$ cat config.mk
export PLATFORM = ihp-sg13g2
export DESIGN_NAME = stage5_bsn_track
export DESIGN_NICKNAME = d
export VERILOG_FILES = /design/src/rtl/stage5_bsn_track.sv
export SDC_FILE = /design/constraint.sdc
export NUM_CORES = 1
export LEC_CHECK = 0
export ABC_CLOCK_PERIOD_IN_PS = 2200
export BUFFER_PORTS_ARGS = -buffer_cell sg13g2_buf_2
export CAP_MARGIN = 20
export CORE_AREA = 20 20 266 269
export CTS_BUF_LIST = sg13g2_buf_2
export CTS_CLUSTER_DIAMETER = 40
export DETAILED_ROUTE_END_ITERATION = 12
export DIE_AREA = 0 0 286 289
export MAX_ROUTING_LAYER = Metal4
export PLACE_DENSITY = 0.47
export SLEW_MARGIN = 25
export SYNTH_ARGS = -nofsm -noshare
export SYNTH_HDL_FRONTEND = slang
export SYNTH_SLANG_ARGS = --single-unit
$ cat constraint.sdc
create_clock -name clk -period 2.2 [get_ports clk]
set_clock_uncertainty 0.1 [all_clocks]
set_input_delay 0.55 -clock clk [delete_from_list [all_inputs] [get_ports clk]]
set_output_delay 0.55 -clock clk [all_outputs]
set_load 0.03 [all_outputs]
$ cat src/rtl/stage5_bsn_track.sv
// stage5_bsn_track
//   Stage-5 BSN field extractor and tracker, NUM_CH channels per beat.
//   For each channel whose mux/type controls select an N-type M-subtype
//   message, the BSN field is pulled out of the message and classified
//   against that channel's previous BSN as FIRST / ADVANCE / REPEAT / JUMP.
//   Jumps are counted per channel with a saturating counter. Results sit in a
//   single output register stage behind a valid/ready handshake.
// Ports
//   clk, rst_n   clock, synchronous active-low reset
//   in_valid     input beat valid; in_ready: beat accepted this cycle
//   message      NUM_CH messages, channel i at [i*MSG_BITS +: MSG_BITS]
//   mux_ctrl     per-channel message mux control (MUX_W bits each)
//   ntype_ctrl   per-channel N type control (NT_W bits each)
//   clear_hist   per-channel history clear, acts every cycle
//   out_valid    output beat valid; out_ready: downstream accepts
//   bsn          per-channel extracted BSN, DEF_INFOR when not hit
//   bsn_hit      per-channel hit flag
//   bsn_stat     per-channel class: 00 FIRST, 01 ADVANCE, 10 REPEAT, 11 JUMP
//   jump_cnt     per-channel saturating jump counter
module stage5_bsn_track #(
  parameter int NUM_CH    = 3,
  parameter int MSG_BITS  = 256,
  parameter int BSN_BITS  = 7,
  parameter int BSN_MSB   = 23,
  parameter int MUX_W     = 2,
  parameter int NT_W      = 2,
  parameter int MUX_N_VAL = 1,
  parameter int NT_M_VAL  = 1,
  parameter int DEF_INFOR = 0,
  parameter int CNT_W     = 8
) (
  input  logic                         clk,
  input  logic                         rst_n,
  input  logic                         in_valid,
  output logic                         in_ready,
  input  logic [NUM_CH*MSG_BITS-1:0]   message,
  input  logic [NUM_CH*MUX_W-1:0]      mux_ctrl,
  input  logic [NUM_CH*NT_W-1:0]       ntype_ctrl,
  input  logic [NUM_CH-1:0]            clear_hist,
  output logic                         out_valid,
  input  logic                         out_ready,
  output logic [NUM_CH*BSN_BITS-1:0]   bsn,
  output logic [NUM_CH-1:0]            bsn_hit,
  output logic [NUM_CH*2-1:0]          bsn_stat,
  output logic [NUM_CH*CNT_W-1:0]      jump_cnt
);

  localparam logic [BSN_BITS-1:0] DEF_V    = BSN_BITS'(DEF_INFOR);
  localparam logic [MUX_W-1:0]    MUX_SEL  = MUX_W'(MUX_N_VAL);
  localparam logic [NT_W-1:0]     NT_SEL   = NT_W'(NT_M_VAL);
  localparam logic [1:0]          ST_FIRST = 2'b00;
  localparam logic [1:0]          ST_ADV   = 2'b01;
  localparam logic [1:0]          ST_REP   = 2'b10;
  localparam logic [1:0]          ST_JUMP  = 2'b11;

  function automatic logic [CNT_W-1:0] sat_inc(input logic [CNT_W-1:0] c);
    return (&c) ? c : c + 1'b1;
  endfunction

  logic                       out_valid_q, out_valid_d;
  logic [NUM_CH*BSN_BITS-1:0] bsn_q, bsn_d;
  logic [NUM_CH-1:0]          hit_q, hit_d;
  logic [NUM_CH*2-1:0]        stat_q, stat_d;
  logic [NUM_CH*CNT_W-1:0]    cnt_q, cnt_d;
  logic [NUM_CH*BSN_BITS-1:0] hist_bsn_q, hist_bsn_d;
  logic [NUM_CH-1:0]          hist_vld_q, hist_vld_d;
  logic                       accept;

  // Only the BSN field of each message is consumed.
  logic unused_msg;
  assign unused_msg = ^message;

  assign in_ready = !out_valid_q || out_ready;
  assign accept   = in_valid && in_ready;

  always_comb begin
    logic                hit_c;
    logic [BSN_BITS-1:0] new_c;
    logic [BSN_BITS-1:0] adv_c;
    logic [BSN_BITS-1:0] hist_c;
    logic [CNT_W-1:0]    cnt_c;
    logic [1:0]          st_c;
    out_valid_d = out_valid_q;
    bsn_d       = bsn_q;
    hit_d       = hit_q;
    stat_d      = stat_q;
    cnt_d       = cnt_q;
    hist_bsn_d  = hist_bsn_q;
    hist_vld_d  = hist_vld_q;
    hit_c       = 1'b0;
    new_c       = '0;
    adv_c       = '0;
    hist_c      = '0;
    cnt_c       = '0;
    st_c        = ST_FIRST;

    if (accept)         out_valid_d = 1'b1;
    else if (out_ready) out_valid_d = 1'b0;

    for (int i = 0; i < NUM_CH; i++) begin
      hit_c  = (mux_ctrl[i*MUX_W +: MUX_W] == MUX_SEL) &&
               (ntype_ctrl[i*NT_W +: NT_W] == NT_SEL);
      new_c  = message[i*MSG_BITS + BSN_MSB -: BSN_BITS];
      hist_c = hist_bsn_q[i*BSN_BITS +: BSN_BITS];
      adv_c  = hist_c + 1'b1;
      // A clear in the same cycle wipes the counter before the hit is judged.
      cnt_c  = clear_hist[i] ? '0 : cnt_q[i*CNT_W +: CNT_W];
      st_c   = ST_FIRST;

      if (accept && hit_c) begin
        if (clear_hist[i] || !hist_vld_q[i]) st_c = ST_FIRST;
        else if (new_c == hist_c)            st_c = ST_REP;
        else if (new_c == adv_c)             st_c = ST_ADV;
        else begin
          st_c  = ST_JUMP;
          cnt_c = sat_inc(cnt_c);
        end
        hist_bsn_d[i*BSN_BITS +: BSN_BITS] = new_c;
        hist_vld_d[i]                      = 1'b1;
        cnt_d[i*CNT_W +: CNT_W]            = cnt_c;
      end else if (clear_hist[i]) begin
        hist_vld_d[i]           = 1'b0;
        cnt_d[i*CNT_W +: CNT_W] = '0;
      end

      if (accept) begin
        bsn_d[i*BSN_BITS +: BSN_BITS] = hit_c ? new_c : DEF_V;
        hit_d[i]                      = hit_c;
        stat_d[i*2 +: 2]              = hit_c ? st_c : ST_FIRST;
      end
    end
  end

  always_ff @(posedge clk) begin
    if (!rst_n) begin
      out_valid_q <= 1'b0;
      bsn_q       <= {NUM_CH{DEF_V}};
      hit_q       <= '0;
      stat_q      <= '0;
      cnt_q       <= '0;
      hist_bsn_q  <= '0;
      hist_vld_q  <= '0;
    end else begin
      out_valid_q <= out_valid_d;
      bsn_q       <= bsn_d;
      hit_q       <= hit_d;
      stat_q      <= stat_d;
      cnt_q       <= cnt_d;
      hist_bsn_q  <= hist_bsn_d;
      hist_vld_q  <= hist_vld_d;
    end
  end

  assign out_valid = out_valid_q;
  assign bsn       = bsn_q;
  assign bsn_hit   = hit_q;
  assign bsn_stat  = stat_q;
  assign jump_cnt  = cnt_q;

endmodule
Yosys cells after proc, flatten, opt, wreduce, memory -nomap -nowiden
Index checks and enable logic that the tools add are counted.
Word-level totals
  input bits: 787
  flip-flop bits (word level): 79
  output and inout port bits: 56
Cells by class
  $add $sub $neg: 6
  equal/unequal tests: 12
  reduce and logical (&&, ||, !) cells: 22
  muxes and demuxes: 44
Operators with widths (number)
  $mux 8: 18
  $eq 7x7->1: 6
  $mux 2: 15
  $add 8x1->8 const B: 3
  $reduce_and 8->1: 3
  $add 7x1->7 const B: 3
  $mux 7: 3
  $eq 2x1->1 const B: 6
  $mux 1: 8
  $reduce_bool 2->1: 4
  $logic_and 1x1->1: 7
  $logic_not 1->1: 4
  $logic_or 1x1->1: 4

Logic depth before layout (Yosys ltp)
Gate-level depths: netlist (run 1).
  word-level depth: 7
  depth in mapped cells: 9
  mapped depth without buffers: 8

Worst setup path before layout (run 1)
Ideal clock, no wire load.
  kind: in2reg
  start: input port out_ready
  end: register cnt_q[3] (netlist: jump_cnt[3])
  cell stages on the path: 9
  library setup time: 0.124 ns
  slack: 0.389 ns
  data arrival time: 1.587 ns
  cells stage by stage: nor2b_1 -> inv_1 -> nand2_2 -> or4_1 -> nor3_2 -> and2_1 -> buf_2 -> nand4_1 -> a21oi_1
On the way
  cells in the longest elaborated chain, start to end: 4
RTL lines
  start, declared: RTL line 41  | input logic out_ready,
  $logic_or 1x1->1: RTL line 73  | assign in_ready = !out_valid_q || out_ready;
  via in_ready: RTL line 35  | output logic in_ready,
  $logic_and 1x1->1: RTL line 74  | assign accept = in_valid && in_ready;
  $logic_and 1x1->1: RTL line 110  | if (accept && hit_c) begin
  $mux 8: RTL line 110
  end signal, assigned: RTL line 148  | cnt_q <= cnt_d;
  end, declared: RTL line 64  | logic [NUM_CH*CNT_W-1:0] cnt_q, cnt_d;
The timed path passes the listed nets, and every way through them passes these cells.
A chain may end at the register's enable or synchronous reset.

Final worst setup path (run 1)
  start: register hist_bsn_q[8]
  end: register cnt_q[14] (netlist: jump_cnt[14])
On the way
  cells in the longest elaborated chain, start to end: 6
  elaborated cells between the ends (all ways): 7
  those cells by class: add/sub (1); eq/ne (2); mux (4)
RTL lines
  start, declared: RTL line 65  | logic [NUM_CH*BSN_BITS-1:0] hist_bsn_q, hist_bsn_d;
  start signal, assigned: RTL line 149  | hist_bsn_q <= hist_bsn_d;
  $add 7x1->7: RTL line 105  | adv_c = hist_c + 1'b1;
  $eq 7x7->1: RTL line 113  | else if (new_c == adv_c) st_c = ST_ADV;
  $mux 8: RTL line 113
  $mux 8 *: RTL line 112  | else if (new_c == hist_c) st_c = ST_REP;
  $mux 8 *: RTL line 111  | if (clear_hist[i] || !hist_vld_q[i]) st_c = ST_FIRST;
  $mux 8 *: RTL line 110
Mark *: on every way between the ends. The rest lies on a longest branch, timed or not.

==> reports/metrics.yaml, run 1 <==
synthesis:
  syn-cell-area_um2: 7810
  netlist_instances: 486
  yosysWarnings: 1
  ys_types: 33
  ys.flop_type: "dfrbpq_1"
  ys_ff_latch: 79
  avgSynthCellArea_um2: 16.1
  yosysSeqAreaShare_pct: 49.5
global_route:
  grt_pass1_vias: 3981
  grtUsagemetal3_pct: 5.53
  track_usage_pct: 4.45
  grtUsagemetal2_pct: 7.53
  grt_pass1_wl_um: 29200
  antenna_found_initial: 1
  busiest_layer: "Metal2"
  grt.overflow.total: 0
  grt_max_degree: 17
  grtUsagemetal4_pct: 0
detailed_routing:
  wl_per_cell_um: 29.2
  drtIter0Drc: 170
  remaining_drc_errors: 0
  drtAntennaViolNets: 0
  vias: 3744
  viasPerCell: 5.46
  totalWireLength_um: 20000
  first_pass_iters: 4
setup_path:
  crit_path_end: "jump_cnt[14]"
  worst_ep_arrival_time_ns: 1.84
  crit_start: "hist_bsn_q[8]"
  endpoint_kind: "flop"
  timing.rr.start: "hist_bsn_q[8]"
  start_kind: "flop"
  cp.required_ns: 2.33
  r2r_end: "jump_cnt[14]"
  r2r_slack_ns: 0.49
  crit_type: "flop to flop"
  cp_max_fo: 8
  rr_worst_depth: 8
power:
  sw_frac_of_total_pct: 17.9
  power.static_leakage_uw: 3.18
  p_sw_uw: 470
  clkPwrFrac_pct: 20.0
  pwr-share-comb_pct: 6.1
  ir_drop_v: 0.00372
  power.share.sequential_pct: 73.9
  powerDensity_nw_per_um2: 276
  p_total_uw: 2620
  internal-power_uw: 2150
clocking:
  clk_latency_ns: 0.35
  clock-sinks: 79
  cts.clk_slew.worst_paths_ns: 0.07
  cts_tree: "done"
  cts_made_buffers: 17
  clockBufferDepth: 2
  htreeDepth: 4
  holdBufCountCts: 0
  cts_setup_buffers: 0
  cts_root_buf: "buf_2"
  cts_resized: 0
final_layout:
  fill_cells: 4491
  final_nets: 1474
  drive_gt1_share_pct: 18.5
  syn_to_final_growth_pct: 21.4
  num_antenna_cells: 0
die:
  die_area_um2: 82700
  start_util_pct: 12.9
  taps: 0
  core-area_um2: 60400
  die_w_um: 286
  die_h_um: 289
  ios: 843
  fp-row-count: 65
sta:
  post-route-period-util_pct: 77.7
  period_needed_ns: 1.71
  finalSetupTns_ns: 0
  hold_violations: 0
  relSlewSlack_pct: 84.8
  rsz0062_at_grt: "false"
  setup_violations: 0
  worst_slack_ns: 0.490
  drv_fanout: 1
  worst_pin_slew_ns: 0.381
  fmax_mhz: 585
  slew_viol_final: 0
  whs_ns: 0.205
placed_design:
  port_buffers: 95
  place_worst_setup_slack_ns: 0.140
  place_congestion: 0.609
  place_hpwl_um: 16200
outcome:
  status: "finished with violations"
  violations: "fanout limit"
run:
  maxCapViolCount: 0
hold_path:
  worstHoldPathType: "flop to flop"
## critical path, stage by stage (launching register included)
cell	delay, ns
dfrbpq_1	0.23
nand3_1	0.19
xor2_1	0.14
a221oi_1	0.19
nor3_1	0.10
buf_1	0.15
nor2_2	0.17
nand4_1	0.16
mux2_1	0.16
## cell usage in the layout (no fill, tap or decap)
master | synthesis | layout
a21oi_1 | 48 | 48
or4_1 | 2 | 2
xnor2_1 | 14 | 14
nor3_2 | 1 | 1
dfrbpq_1 | 79 | 79
nor4_2 | 4 | 4
nor3_1 | 13 | 13
buf_1 | 24 | 29
nand2_2 | 2 | 2
and3_1 | 7 | 7
nand2b_2 | 1 | 1
nor2_1 | 43 | 43
buf_2 | 1 | 116
inv_1 | 16 | 17
tiehi | 1 | 79
nor2b_1 | 17 | 17
nand3_1 | 14 | 14
nand2b_1 | 38 | 38
and4_1 | 5 | 5
nand4_1 | 11 | 11
o21ai_1 | 10 | 10
buf_8 | 0 | 1
a21o_1 | 4 | 4
nor4_1 | 4 | 4
xor2_1 | 5 | 5
a22oi_1 | 24 | 24
and2_1 | 13 | 13
nand2_1 | 53 | 53
or2_1 | 1 | 1
or3_1 | 3 | 3
mux2_1 | 17 | 17
nor2_2 | 2 | 2
nand3b_1 | 5 | 5
a221oi_1 | 4 | 4
## state kept, by name, summed over array words and instances, names as in the netlist
name        count
bsn            21
bsn_hit         3
bsn_stat        6
hist_bsn_q     21
hist_vld_q      3
jump_cnt       24
out_valid       1
## synthesized netlist by cell type (14+ instances only)
cell | instances | area (µm²)
a21oi_1 | 48 | 435
a22oi_1 | 24 | 260
buf_1 | 24 | 174
dfrbpq_1 | 79 | 3870
inv_1 | 16 | 87.1
mux2_1 | 17 | 308
nand2_1 | 53 | 385
nand2b_1 | 38 | 345
nand3_1 | 14 | 127
nor2_1 | 43 | 312
nor2b_1 | 17 | 154
xnor2_1 | 14 | 203
## power groups by stage
stage | sequential (µW) | combinational [µW] | clock, µW
after floorplan | 1980 | 88.2 | 0
after global placement | 1980 | 162 | 0
after detailed placement | 1980 | 163 | 0
after CTS | 1930 | 164 | 566
after global routing | 1930 | 182 | 622
final | 1940 | 160 | 524
## per-stage QoR
| step | util, % | std cells | instance area [µm²] |
|---|---|---|---|
| 6_report | 15.7 | 686 | 9490 |
| 5_1_grt | 15.7 | 686 | 9490 |
| 4_1_cts | 15.7 | 686 | 9490 |
| 3_5_place_dp | 15.4 | 668 | 9330 |
| 3_3_place_gp | 15.4 | 668 | 9330 |
| 2_1_floorplan | - | 564 | 8380 |
## metal layers
metal | part of all wire (%) | vias up | wire length (µm)
Metal1 | - | 2058 | -
Metal2 | 51 | 1650 | 10300
Metal3 | 46 | 36 | 9170
Metal4 | 3.0 | 0 | 593
Metal5 | 0 | - | 0
## cell families (layout without fill, tap and decap cells)
logic type / count (synthesis) / in the layout / share of synthesized area [%]
compound gates: 90 / 90 / 11.5
xor+xnor: 19 / 19 / 3.53
other cells: 1 / 79 / 0.0929
simple gates: 239 / 239 / 28.0
buf+inv: 41 / 163 / 3.46
flops: 79 / 79 / 49.5
mux: 17 / 17 / 3.95
## worst min-delay path by stage
| stage | from | end | slack (ns) | depth (start not counted) |
|---|---|---|---|---|
| 2_1_floorplan | hist_bsn_q[5] | hist_bsn_q[5] | 0.19 | 2 |
| 3_3_place_gp | bsn[20] | bsn[20] | 0.19 | 2 |
| 3_5_place_dp | bsn[20] | bsn[20] | 0.19 | 2 |
| 4_1_cts | bsn[20] | bsn[20] | 0.21 | 2 |
| 5_1_grt | message[275] | hist_bsn_q[9] | 0.21 | 3 |
| 6_report | bsn[20] | bsn[20] | 0.21 | 2 |
## layout make-up
| type | instances | area (µm²) | area share [%] |
|---|---|---|---|
| clock buffer | 17 | 154 | 1.63 |
| clock inverter | 1 | 5.44 | 0.0574 |
| inverter | 16 | 87.1 | 0.918 |
| multi-input combinational | 365 | 3670 | 38.6 |
| sequential | 79 | 3870 | 40.8 |
| tie | 79 | 573 | 6.04 |
| timing repair buffer | 129 | 1130 | 11.9 |
Power figures use the tool's default switching activity.
==> run 2, diff against run 1 <==
Settings changed: ABC_CLOCK_PERIOD_IN_PS 2200 to 1700.
Clock period 2.2 ns to 1.7 ns, I/O delays scaled along.
==> run 2 against run 1 <==
Against the previous run:
- the flow still finishes with violations (fanout limit)
- hold slack worse by 0.038 ns
- global-route usage up 0.11 points
- wire length up 2.7%
- critical path depth up 2
- critical path type unchanged
- critical endpoint is now jump_cnt[10]
==> reports/metrics.yaml, run 2 (synthesis gave the netlist of run 1 again) <==
global_route:
  grt_max_degree: 17  # unchanged
  antenna_found_initial: 1  # unchanged
  grt_pass1_wl_um: 29900  # +2.3%
  grt.overflow.total: 0  # unchanged
  track_usage_pct: 4.55  # +0.11 points
  grt_pass1_vias: 4200  # +5.5%
sta:
  post-route-period-util_pct: 92.0  # +14 points
  setup_violations: 0  # unchanged
  rsz0062_at_grt: "false"
  drv_fanout: 1  # unchanged
  whs_ns: 0.167  # -0.0382 ns
  period_needed_ns: 1.56  # -0.145 ns
  relSlewSlack_pct: 89.7  # +4.9 points
  fmax_mhz: 639  # +9.3%
  worst_pin_slew_ns: 0.259  # -0.122 ns
  slew_viol_final: 0  # unchanged
  hold_violations: 0  # unchanged
  worst_slack_ns: 0.135  # -0.355 ns
hold_path:
  worstHoldPathType: "primary input to flop"
  worst_hold_path.endpoint: "bsn[0]"
  min_from: "message[17]"
  hold-path-cell-count: 3  # +1
detailed_routing:
  totalWireLength_um: 20600  # +2.7%
  drtAntennaViolNets: 0  # unchanged
  remaining_drc_errors: 0  # unchanged
  viasPerCell: 5.15  # -5.6%
  drtIter0Drc: 165  # -2.9%
  wl_per_cell_um: 27.5  # -5.8%
  first_pass_iters: 4  # unchanged
  vias: 3854  # +2.9%
final_layout:
  drive_gt1_share_pct: 19.4  # +0.87 points
  syn_to_final_growth_pct: 28.7
  num_antenna_cells: 0  # unchanged
  design_area_um2: 10100  # +6.0%
  final_cells: 748  # +9.0%
  mostFrequentLayoutCells: "120 x buf_2, 79 x tiehi, 79 x buf_1"
  final_nets: 1536  # +4.2%
  final_common_cell: "buf_2"
  largest_register_ffs: 24  # unchanged
  ff_latch_area_um2: 3880  # +0.14%
  fill_cells: 4453  # -0.85%
  final_core_util_pct: 16.7  # +0.94 points
  multi_input_area_um2: 3680  # +0.35%
setup_path:
  worst_ep_arrival_time_ns: 1.67  # -0.17 ns
  critPathMaxStageDelay_ns: 0.22  # about the same
  worstPathCellList: "nand3_1 > buf_4 > xor2_1 > a221oi_1 > nor3_2 > buf_8 > nor2_2 > buf_1 > nand3_1 > a221oi_1"
  cp_max_fo: 8  # unchanged
  critPathSlowestCell: "dfrbpq_1"
  endpoint_kind: "flop"
  r2r_end: "jump_cnt[10]"
  rr_worst_depth: 10  # +2
  cp.required_ns: 1.81  # -0.52 ns
  start_kind: "flop"
  crit_type: "flop to flop"
  timing.rr.start: "hist_bsn_q[9]"
  r2r_slack_ns: 0.14  # -0.35 ns
placed_design:
  port_buffers: 95  # unchanged
  place_hpwl_um: 16800  # +3.3%
  place_worst_setup_slack_ns: -0.150  # -0.290 ns
  dp_cells: 726  # +8.7%
  place_area_um2: 9840  # +5.5%
  place_congestion: 0.610  # about the same
power:
  power.static_leakage_uw: 3.16  # -0.86%
  ir_drop_v: 0.00307  # -17%
  powerDensity_nw_per_um2: 338  # +22%
clocking:
  htreeDepth: 4  # unchanged
  clockBufferDepth: 2  # unchanged
  holdBufCountCts: 0  # unchanged
  cts.clk_slew.worst_paths_ns: 0.09  # +0.02 ns
  cts_tree: "done"
  cts_root_buf: "buf_2"
  clock-sinks: 79  # unchanged
  clk_latency_ns: 0.36  # about the same
  cts_made_buffers: 17  # unchanged
die:
  die_h_um: 289  # unchanged
  fp-row-count: 65  # unchanged
  die_w_um: 286  # unchanged
  start_util_pct: 12.9  # unchanged
  core-area_um2: 60400  # unchanged
  ios: 843  # unchanged
  taps: 0  # unchanged
  die_area_um2: 82700  # unchanged
run:
  maxCapViolCount: 0  # unchanged
outcome:
  violations: "fanout limit"
  status: "finished with violations"
-- run 2: cell count changes in the layout (fill, tap and decap cells not counted), sizes merged --
cell / previous run / this run
buf: 146 / 208
-- run 2: layer usage --
layer / share of wire (%) / track usage, % / routed length, µm / up-vias
Metal1: - / - / - / 2189
Metal2: 53 / 7.56 / 10800 / 1648
Metal4: 1.1 / 0.0823 / 217 / 0
Metal3: 46 / 5.73 / 9500 / 17
Metal5: 0 / - / 0 / -
-- run 2: layout make-up --
class / instances / area share (%)
flip-flops and latches: 79 / 38.5
multi-input cells: 365 / 36.6
repair buffers: 191 / 16.7
tie cells: 79 / 5.70
clock buffers: 17 / 1.53
inverters: 16 / 0.866
clock inverters: 1 / 0.0541
-- run 2: worst max-delay path by stage --
stage / slack, ns / to / cells after the start / from
global route: 0.002 / jump_cnt[13] / 9 / hist_bsn_q[9]
detailed placement: -0.15 / jump_cnt[2] / 9 / message[19]
floorplan: 0.01 / jump_cnt[3] / 9 / out_ready
CTS: 0.03 / jump_cnt[13] / 8 / hist_bsn_q[8]
finish: 0.14 / jump_cnt[10] / 10 / hist_bsn_q[9]
global placement: -0.13 / jump_cnt[2] / 9 / message[19]
-- run 2: report_power, final --
| part | switching [µW] | internal (µW) | total [µW] |
|---|---|---|---|
| Clock | 461 | 198 | 662 |
| Sequential | 5.14 | 2500 | 2510 |
| Combinational | 133 | 98.4 | 231 |
| Total | 599 | 2800 | 3400 |
-- run 2: what timing repair did --
item / CTS / global route
gates resized for setup: 0 / 7
setup buffers: 0 / 4
setup endpoints to repair: 0 / 7
-- run 2: per-stage QoR --
step	power, µW	TNS, ns
6_report	3400	0
3_5_place_dp	2800	-2.95
4_1_cts	3460	0
3_3_place_gp	2790	-2.57
5_1_grt	3560	0
2_1_floorplan	2680	0
-- run 2: worst max-delay path: cells and delay by family, from the launching register on --
kind                   cells  cell delay [ns]
AND/OR/NAND/NOR            4             0.39
AO/OA/AOI/OAI              2             0.33
buffers and inverters      3             0.29
flip-flops                 1             0.22
XOR/XNOR                   1             0.09
==> run 3, diff against run 2 <==
Settings changed: ABC_CLOCK_PERIOD_IN_PS 1700 to 2000, CORE_AREA 20 20 266 269 to 20 20 268 271, DIE_AREA 0 0 286 289 to 0 0 288 291.
Clock period 1.7 ns to 2 ns, I/O delays scaled along.
==> run 3 against run 2 <==
Against the previous run:
- the run still ends with fanout limit unresolved
- global-route usage about the same
- sequential cell count unchanged
- register-to-register slack better by 0.23 ns
- clock power down 13%
- hold slack better by 0.042 ns
- via count down 1.3%
- setup slack better by 0.12 ns
- utilization down 1.0 points
- non-clock buffer count down 58
- die area up 1.4%
- critical endpoint is now in_ready
==> reports/metrics.yaml, run 3 (synthesis gave the netlist of run 1 again) <==
setup_path:
  worst_ep_arrival_time_ns: 1.14  # -0.53 ns
  critical_path.top_delay_family: "buffers and inverters"
  path_buf_inv: 3  # unchanged
  cp_max_fo: 3  # -5
  start_kind: "flop"
  cp.required_ns: 1.40  # -0.41 ns
  endpoint_kind: "primary output"
  crit_type: "flop to primary output"
  critPathSlowestCell: "dfrbpq_1"
  cp_num_cells: 4  # -6
  worstPathCellList: "nor2b_2 > inv_1 > buf_1 > buf_2"
  rr_worst_depth: 8  # -2
  critPathMaxStageDelay_ns: 0.25  # +0.03 ns
detailed_routing:
  remaining_drc_errors: 0  # unchanged
  viasPerCell: 5.51  # +7.0%
  totalWireLength_um: 20600  # +0.22%
  drtAntennaViolNets: 0  # unchanged
  wl_metal4_um: 157  # -28%
  vias: 3803  # -1.3%
  wl_metal3_um: 9620  # +1.3%
  metal2_length_um: 10800  # -0.16%
  wl_per_cell_um: 29.9  # +8.6%
  first_pass_iters: 4  # unchanged
  drtIter0Drc: 145  # -12%
final_layout:
  final_nets: 1478  # -3.8%
  final_common_cell: "buf_2"
  num_antenna_cells: 0  # unchanged
  mostFrequentLayoutCells: "115 x buf_2, 79 x dfrbpq_1, 79 x tiehi"
  design_area_um2: 9520  # -5.4%
  largest_register_ffs: 24  # unchanged
  drive_gt1_share_pct: 18.4  # -0.98 points
  syn_to_final_growth_pct: 21.8
global_route:
  grt_pass1_vias: 3942  # -6.1%
  antenna_found_initial: 0  # -1
  grt_pass1_wl_um: 29500  # -1.2%
  track_usage_pct: 4.52  # -0.040 points
  grt_max_degree: 17  # unchanged
  grt.overflow.total: 0  # unchanged
clocking:
  cts_made_buffers: 17  # unchanged
  cts_tree: "done"
  htreeDepth: 4  # unchanged
  cts_setup_buffers: 0  # unchanged
  clock-sinks: 79  # unchanged
  cts.clk_slew.worst_paths_ns: 0.08  # about the same
  clk_latency_ns: 0.37  # about the same
  clockBufferDepth: 2  # unchanged
  cts_root_buf: "buf_2"
hold_path:
  hold-path-cell-count: 2  # -1
  worstHoldPathType: "flop to flop"
die:
  taps: 0  # unchanged
  die_h_um: 291  # +0.69%
  fp-row-count: 65  # unchanged
  die_w_um: 288  # +0.70%
  die_area_um2: 83800  # +1.4%
  start_util_pct: 12.8  # -0.10 points
  core-area_um2: 60900  # +0.78%
  ios: 843  # unchanged
run:
  maxCapViolCount: 0  # unchanged
sta:
  worst_pin_slew_ns: 0.251  # -0.00801 ns
  rsz0062_at_grt: "false"
  fmax_mhz: 573
  setup_violations: 0  # unchanged
  relSlewSlack_pct: 90.0  # +0.32 points
  hold_violations: 0  # unchanged
  drv_fanout: 1  # unchanged
  slew_viol_final: 0  # unchanged
  post-route-period-util_pct: 87.2
  period_needed_ns: 1.74
placed_design:
  place_area_um2: 9360  # -4.9%
  place_congestion: 0.631  # +3.6%
  place_hpwl_um: 16800  # about the same
  port_buffers: 95  # unchanged
outcome:
  status: "finished with violations"
  violations: "fanout limit"
power:
  p_total_uw: 2880  # -15%
  powerDensity_nw_per_um2: 303  # -10%
  power.static_leakage_uw: 3.21  # +1.7%
  ir_drop_v: 0.00317  # +3.1%
run 3: changes by cell type in the layout (fill, tap and decap cells not counted), moves of 3 or more:
cell / change
buf_8: -4
dfrbpq_2: -3
buf_2: -5
buf_4: -4
buf_1: -45
dfrbpq_1: +3
run 3: worst reg2reg max path, stage delays in order, from the launching register on:
cell and delay [ns]:
dfrbpq_1 0.22, nand3_1 0.19, xor2_1 0.14, a221oi_1 0.18
nor3_1 0.09, buf_2 0.11, nor2_2 0.16, nand4_1 0.17
mux2_1 0.16
run 3: layout make-up:
type	instances	area (µm²)
clock buffer	17	154
clock inverter	1	5.44
fill	4534	51300
inverter	16	87.1
multi-input combinational	365	3670
sequential	79	3870
tie	79	573
timing repair buffer	133	1160
run 3: through the flow:
stage	setup WS [ns]	std cells	hold slack [ns]	utilization, %	setup TNS (ns)
4_1_cts	0.0730	690	0.191	15.6	0
3_5_place_dp	-0.0286	672	0.196	15.4	-0.206
5_1_grt	0.0925	690	0.157	15.6	0
6_report	0.256	690	0.209	15.6	0
3_3_place_gp	-0.00501	672	0.186	15.4	-0.0139
2_1_floorplan	0.239	564	0.186	-	0
run 3: per-layer routing:
metal / vias up / part of all wire [%] / GRT usage [%]
Metal5: - / 0 / -
Metal4: 0 / 0.76 / 0
Metal3: 36 / 47 / 5.50
Metal2: 1696 / 53 / 7.77
Metal1: 2071 / - / -
run 3: worst paths after layout:
kind,start,to,slack [ns]
worst max-delay path,out_valid,in_ready,0.26
worst max register to register,hist_bsn_q[8],jump_cnt[14],0.37
worst min register to register,bsn[20],bsn[20],0.21
worst min-delay path,bsn[20],bsn[20],0.21
run 3: power by group:
group | switching (µW) | total [µW] | internal (µW)
combinational | 111 | 180 | 68.7
sequential | 5.23 | 2130 | 2120
clock | 402 | 573 | 168
total | 518 | 2880 | 2360
run 3: timing repair:
action / 4_1_cts / 5_1_grt
setup endpoints to repair: 0 / 1
resized for setup: 0 / 1
hold buffers: 0 / 0
